### src/rtl/execute_muldiv_if.sv
// Execute-stage mul/div handshake bundle.
// master: Execute stage (op_valid, op, src_a, src_b, flush); slave: mul/div unit
// (busy, done, hi, lo). Clock and reset are plain ports on the unit itself.
interface execute_muldiv_if #(
  parameter int WIDTH = 32
);
  logic             op_valid;
  logic [2:0]       op;
  logic [WIDTH-1:0] src_a;
  logic [WIDTH-1:0] src_b;
  logic             flush;
  logic             busy;
  logic             done;
  logic [WIDTH-1:0] hi;
  logic [WIDTH-1:0] lo;

  modport master (
    output op_valid, op, src_a, src_b, flush,
    input  busy, done, hi, lo
  );

  modport slave (
    input  op_valid, op, src_a, src_b, flush,
    output busy, done, hi, lo
  );
endinterface

### src/rtl/execute_muldiv_unit.sv
// Iterative multiply/divide unit owning the architectural HI/LO registers.
// Ports: clk, rst_n (sync, active-low), bus (slave): op_valid/op/src_a/src_b/flush in,
// busy/done/hi/lo out. MULT/MULTU commit after MUL_CYCLES, DIV/DIVU after 33, MT* at once.
module execute_muldiv_unit #(
  parameter int MUL_CYCLES = 3,
  parameter int WIDTH      = 32
) (
  input  logic        clk,
  input  logic        rst_n,
  execute_muldiv_if.slave bus
);
  localparam int W = WIDTH;

  localparam logic [2:0] OP_MULT  = 3'd0;
  localparam logic [2:0] OP_MULTU = 3'd1;
  localparam logic [2:0] OP_DIV   = 3'd2;
  localparam logic [2:0] OP_DIVU  = 3'd3;
  localparam logic [2:0] OP_MTHI  = 3'd4;
  localparam logic [2:0] OP_MTLO  = 3'd5;

  typedef enum logic [1:0] {S_IDLE, S_MUL, S_DIV, S_FIX} state_t;

  state_t         state, state_n;
  logic [4:0]     cnt;
  logic [2*W-1:0] prod;
  logic [W-1:0]   quo, rem, dvs;
  logic           q_neg, r_neg;
  logic [W-1:0]   hi_q, lo_q;
  logic           busy_q, done_q;

  logic           accept, commit;
  logic           is_signed, a_neg, b_neg;
  logic [W-1:0]   abs_a, abs_b;
  logic [2*W-1:0] ext_a, ext_b, prod_full;
  logic [W:0]     shifted;
  logic [W-1:0]   rem_n, quo_n;

  assign bus.busy = busy_q;
  assign bus.done = done_q;
  assign bus.hi   = hi_q;
  assign bus.lo   = lo_q;

  // Even opcodes (MULT, DIV) are the signed flavours.
  assign is_signed = ~bus.op[0];
  assign a_neg     = is_signed & bus.src_a[W-1];
  assign b_neg     = is_signed & bus.src_b[W-1];
  assign abs_a     = a_neg ? -bus.src_a : bus.src_a;
  assign abs_b     = b_neg ? -bus.src_b : bus.src_b;
  assign ext_a     = {{W{a_neg}}, bus.src_a};
  assign ext_b     = {{W{b_neg}}, bus.src_b};
  // Low 2W bits of the extended product are the exact signed/unsigned product.
  assign prod_full = ext_a * ext_b;

  assign accept = (state == S_IDLE) && bus.op_valid && !bus.flush;

  // Restoring step: shift the next dividend bit into the partial remainder.
  always_comb begin
    shifted = {rem, quo[W-1]};
    rem_n   = shifted[W-1:0];
    quo_n   = {quo[W-2:0], 1'b0};
    if (shifted >= {1'b0, dvs}) begin
      rem_n = W'(shifted - {1'b0, dvs});
      quo_n = {quo[W-2:0], 1'b1};
    end
  end

  always_comb begin
    state_n = state;
    commit  = 1'b0;
    case (state)
      S_IDLE: begin
        if (accept) begin
          case (bus.op)
            OP_MULT, OP_MULTU: state_n = S_MUL;
            OP_DIV, OP_DIVU:   state_n = (bus.src_b == '0) ? S_FIX : S_DIV;
            default:           state_n = S_IDLE;
          endcase
        end
      end
      S_MUL: begin
        if (cnt == 5'd0) begin
          commit  = 1'b1;
          state_n = S_IDLE;
        end
      end
      S_DIV: begin
        if (cnt == 5'd0) state_n = S_FIX;
      end
      S_FIX: begin
        commit  = 1'b1;
        state_n = S_IDLE;
      end
      default: state_n = S_IDLE;
    endcase
    // A flush aborts any in-flight op, including one on its commit edge.
    if (state != S_IDLE && bus.flush) begin
      state_n = S_IDLE;
      commit  = 1'b0;
    end
  end

  always_ff @(posedge clk) begin
    if (!rst_n) begin
      state  <= S_IDLE;
      cnt    <= '0;
      prod   <= '0;
      quo    <= '0;
      rem    <= '0;
      dvs    <= '0;
      q_neg  <= 1'b0;
      r_neg  <= 1'b0;
      hi_q   <= '0;
      lo_q   <= '0;
      busy_q <= 1'b0;
      done_q <= 1'b0;
    end else begin
      state  <= state_n;
      busy_q <= (state_n != S_IDLE);
      done_q <= commit;
      case (state)
        S_IDLE: begin
          if (accept) begin
            case (bus.op)
              OP_MULT, OP_MULTU: begin
                prod <= prod_full;
                cnt  <= 5'(MUL_CYCLES - 1);
              end
              OP_DIV, OP_DIVU: begin
                if (bus.src_b == '0) begin
                  // Divide by zero: all-ones quotient, dividend as remainder.
                  quo   <= '1;
                  rem   <= bus.src_a;
                  q_neg <= 1'b0;
                  r_neg <= 1'b0;
                end else begin
                  quo   <= abs_a;
                  rem   <= '0;
                  dvs   <= abs_b;
                  q_neg <= a_neg ^ b_neg;
                  r_neg <= a_neg;
                  cnt   <= 5'(W - 1);
                end
              end
              OP_MTHI: hi_q <= bus.src_a;
              OP_MTLO: lo_q <= bus.src_a;
              default: ;
            endcase
          end
        end
        S_MUL: cnt <= cnt - 5'd1;
        S_DIV: begin
          rem <= rem_n;
          quo <= quo_n;
          cnt <= cnt - 5'd1;
        end
        default: ;
      endcase
      if (commit) begin
        if (state == S_MUL) begin
          hi_q <= prod[2*W-1:W];
          lo_q <= prod[W-1:0];
        end else begin
          lo_q <= q_neg ? -quo : quo;
          hi_q <= r_neg ? -rem : rem;
        end
      end
    end
  end
endmodule
### src/flat_wrapper.sv
// flat-port wrapper written by rule: the top's interface ports become plain ports
module execute_muldiv_unit_flat 
#(
  parameter int MUL_CYCLES = 3,
  parameter int WIDTH      = 32
)
  (clk, rst_n, bus_op_valid, bus_op, bus_src_a, bus_src_b, bus_flush, bus_busy, bus_done, bus_hi, bus_lo);
  execute_muldiv_if #(.WIDTH(WIDTH)) bus_i ();
  input  logic clk;
  input  logic rst_n;
  input wire logic [$bits(bus_i.op_valid)-1:0] bus_op_valid;
  input wire logic [$bits(bus_i.op)-1:0] bus_op;
  input wire logic [$bits(bus_i.src_a)-1:0] bus_src_a;
  input wire logic [$bits(bus_i.src_b)-1:0] bus_src_b;
  input wire logic [$bits(bus_i.flush)-1:0] bus_flush;
  output wire logic [$bits(bus_i.busy)-1:0] bus_busy;
  output wire logic [$bits(bus_i.done)-1:0] bus_done;
  output wire logic [$bits(bus_i.hi)-1:0] bus_hi;
  output wire logic [$bits(bus_i.lo)-1:0] bus_lo;
  assign bus_i.op_valid = bus_op_valid;
  assign bus_i.op = bus_op;
  assign bus_i.src_a = bus_src_a;
  assign bus_i.src_b = bus_src_b;
  assign bus_i.flush = bus_flush;
  assign bus_busy = bus_i.busy;
  assign bus_done = bus_i.done;
  assign bus_hi = bus_i.hi;
  assign bus_lo = bus_i.lo;
  execute_muldiv_unit #(.MUL_CYCLES(MUL_CYCLES), .WIDTH(WIDTH)) u_core (.clk(clk), .rst_n(rst_n), .bus(bus_i));
endmodule
### config.mk
export PLATFORM = ihp-sg13g2
export DESIGN_NAME = execute_muldiv_unit_flat
export DESIGN_NICKNAME = d
export VERILOG_FILES = /design/src/rtl/execute_muldiv_if.sv /design/src/rtl/execute_muldiv_unit.sv /design/src/flat_wrapper.sv
export SDC_FILE = /design/constraint.sdc
export NUM_CORES = 2
export LEC_CHECK = 0
export BUFFER_PORTS_ARGS = -buffer_cell sg13g2_buf_2
export CAP_MARGIN = 20
export CORE_UTILIZATION = 50
export CTS_CLUSTER_DIAMETER = 30
export DETAILED_ROUTE_END_ITERATION = 10
export GPL_TIMING_DRIVEN = 0
export HOLD_SLACK_MARGIN = 0.03
export PLACE_DENSITY_LB_ADDON = 0.1
export SYNTH_ARGS = -nofsm -noshare
export SYNTH_HDL_FRONTEND = slang
export SYNTH_SLANG_ARGS = --single-unit
export TNS_END_PERCENT = 5
### constraint.sdc
create_clock -name clk -period 4.9 [get_ports clk]
set_input_delay 0 -clock clk [delete_from_list [all_inputs] [get_ports clk]]
set_output_delay 0 -clock clk [all_outputs]
set_load 0.03 [all_outputs]
==> flow_summary.ini <==
[floorplan]
die_w_um = 538
num_rows = 132
core_region_area_um2 = 251000
pin_count = 137
dieArea_um2 = 290000
dieHeight_um = 538
initial_core_util = 0.505
tap-cell-count = 0

[hold_path]
holdCritPathClass = in2reg

[sta]
hold_violations = 0
setup_viol = 63
fin_skew_ns = 0.00696
fmax_mhz = 134
period_share = 1.52
setup_ws_ns = -2.54
fin_crit_ns = 7.44
maxSlewViolCount = 0
worstMarginPinSlew_ns = 0.603
rsz0062_at_grt = yes
slew_headroom = 0.759
drv_fanout = 0

[run_status]
violations = setup timing
status = finished with violations

[yosys]
synth_flop_cell = dfrbpq_1
synth-seq-area-share = 0.0908
netlist_instances = 11589
syn_avg_cell_area_um2 = 10.9
synth_warnings = 1
ys_types = 39
yosys_register_bits = 235
netlist_area_um2 = 127000

[setup_path]
path_class = in2reg
worst_setup_path_end_kind = register
slowest_delay_ns = 0.47
crit_family = compound AO/OA/AOI/OAI gates
arrival_ns = 7.58
critical_path_required_ns = 5.04
path_buf_inv = 18
r2r_slack_ns = -1.16
crit_slowest_cell = o21ai_1
cp-start-kind = primary input
worst_path_most_repeated_cell = xnor2_1
path_max_fanout = 8

[global_routing]
grt_max_degree = 11
grtUsageTotal = 0.184
grt_pass1_vias = 76099
antenna_found_initial = 6
grt_overflow_total = 0
grt_pass1_wl_um = 601000

[cts]
clock_sinks = 235
cts.path.max_buffers = 3
clkLatencyLatePin_ns = 0.28
tritoncts = done
cts_buffers = 46
cts_root_buffer = buf_16
path_clk_slew_ns = 0.03
cts_htree_levels = 3

[finish]
syn2layout_area_growth_pct = 15.9
final_nets = 13114
layout-drive-gt1-share = 0.0936
finalInstanceArea_um2 = 147000
final_common_cell = nand2_1
final_cells = 13067
layout_common_cells = nand2_1 (1929), xnor2_1 (1857), buf_1 (1575)
fin_util = 0.585

[route]
wirelength_um = 435000
vias = 86252
viasPerCell = 6.60
first_iter_violations = 8710
drc_errors = 0
dr.pass1.iters = 5
antenna_left = 0
routedWlPerCell_um = 33.3

[placed_design]
place_congestion = 0.571
place_inst = 12482
dp.final_hpwl_um = 369000
portBuffers = 73
placed_cell_area_um2 = 134000

[job]
max-cap-violations = 0
## layout make-up
class	count	area, µm²
multi-input cells	9709	100000
tie cells	235	1710
plain buffers	1358	15800
clock buffers	57	2500
fillers	14664	104000
clock inverters	14	99.8
diodes	1	5.44
flip-flops and latches	235	11500
inverters	271	1490
repair buffers	1187	13600
## worst paths after layout
path                                      from                      endpoint  depth (start not counted)
setup / recovery                 bus_src_a[18]  u_core.prod[62]$_SDFFE_PN0P_                         56
hold / removal                       bus_op[2]    u_core.cnt[0]$_SDFFE_PN0P_                          5
setup reg to reg    u_core.dvs[0]$_SDFFE_PN0P_    u_core.rem[8]$_SDFFE_PN0P_                         50
hold reg to reg   u_core.prod[23]$_SDFFE_PN0P_  u_core.prod[23]$_SDFFE_PN0P_                          2
## sequential cells by signal, indices dropped and copies added (netlist names)
register,count
u_core.bus.busy,1
u_core.prod,64
u_core.rem,32
u_core.cnt,5
u_core.bus.done,1
u_core.state,2
u_core.r_neg,1
u_core.bus.hi,32
u_core.quo,32
u_core.bus.lo,32
u_core.dvs,32
u_core.q_neg,1
## per-stage QoR
step / hold WS [ns] / setup TNS, ns / setup slack, ns
global placement: 0.260 / -83.12 / -3.80
floorplan: 0.192 / -1.43 / -0.393
global route: 0.125 / -91.51 / -3.11
finish: 0.141 / -63.89 / -2.54
CTS: 0.0893 / -61.23 / -2.70
detailed placement: 0.206 / -291.85 / -5.53
## cell usage after synthesis (26+ instances only)
master    count  share of area
nor2b_1     167          0.012
nor3_1      177          0.013
nand2_1    1974           0.11
and2_1      279          0.020
nand3_1     189          0.014
a21oi_1     709          0.051
or2_1       241          0.017
a221oi_1    117          0.013
nor4_1       26         0.0022
xnor2_1    1857           0.21
inv_1       269          0.012
and4_1       31         0.0036
mux2_1       42         0.0060
nand4_1     199          0.017
buf_8       160          0.030
buf_2       154          0.011
and3_1       71         0.0071
or3_1        62         0.0062
o21ai_1    1198          0.086
dfrbpq_1    235          0.091
xor2_1      557          0.064
nor2_1     1008          0.058
buf_1       917          0.053
buf_4       129          0.015
a22oi_1     239          0.020
nand2b_1    281          0.020
a21o_1      216          0.022
## routing by layer
metal	GRT usage	wire length [µm]	vias up
Metal1	-	-	40466
Metal2	0.437	188000	39460
Metal3	0.271	174000	6067
Metal4	0.0431	70200	259
Metal5	0.00118	2480	-
## logic make-up after synthesis
kind of cell	after synthesis	share of synthesized area
AND/OR/NAND/NOR	4761	0.308
AO/OA/AOI/OAI	2491	0.193
XOR/XNOR	2414	0.277
buffers and inverters	1644	0.124
flip-flops	235	0.0908
multiplexers	43	0.00631
other	1	0.0000573
## tightest hold or removal path, cell delays in order
cell,delay [ns]
buf_2,0.07
nor2b_1,0.03
buf_1,0.10
a21oi_1,0.09
a221oi_1,0.07
## timing repair
| item | in CTS | in global routing |
|---|---|---|
| hold buffers | 2 | 0 |
| setup buffers | 285 | 276 |
| resized for setup | 655 | 363 |
| endpoints found under the hold margin | 2 | 0 |
| endpoints found under the setup margin | 154 | 123 |
| pin swaps | 251 | 316 |
Power is not shown: default switching activity piles up to over one toggle a cycle in this logic, so the estimate is an artifact.
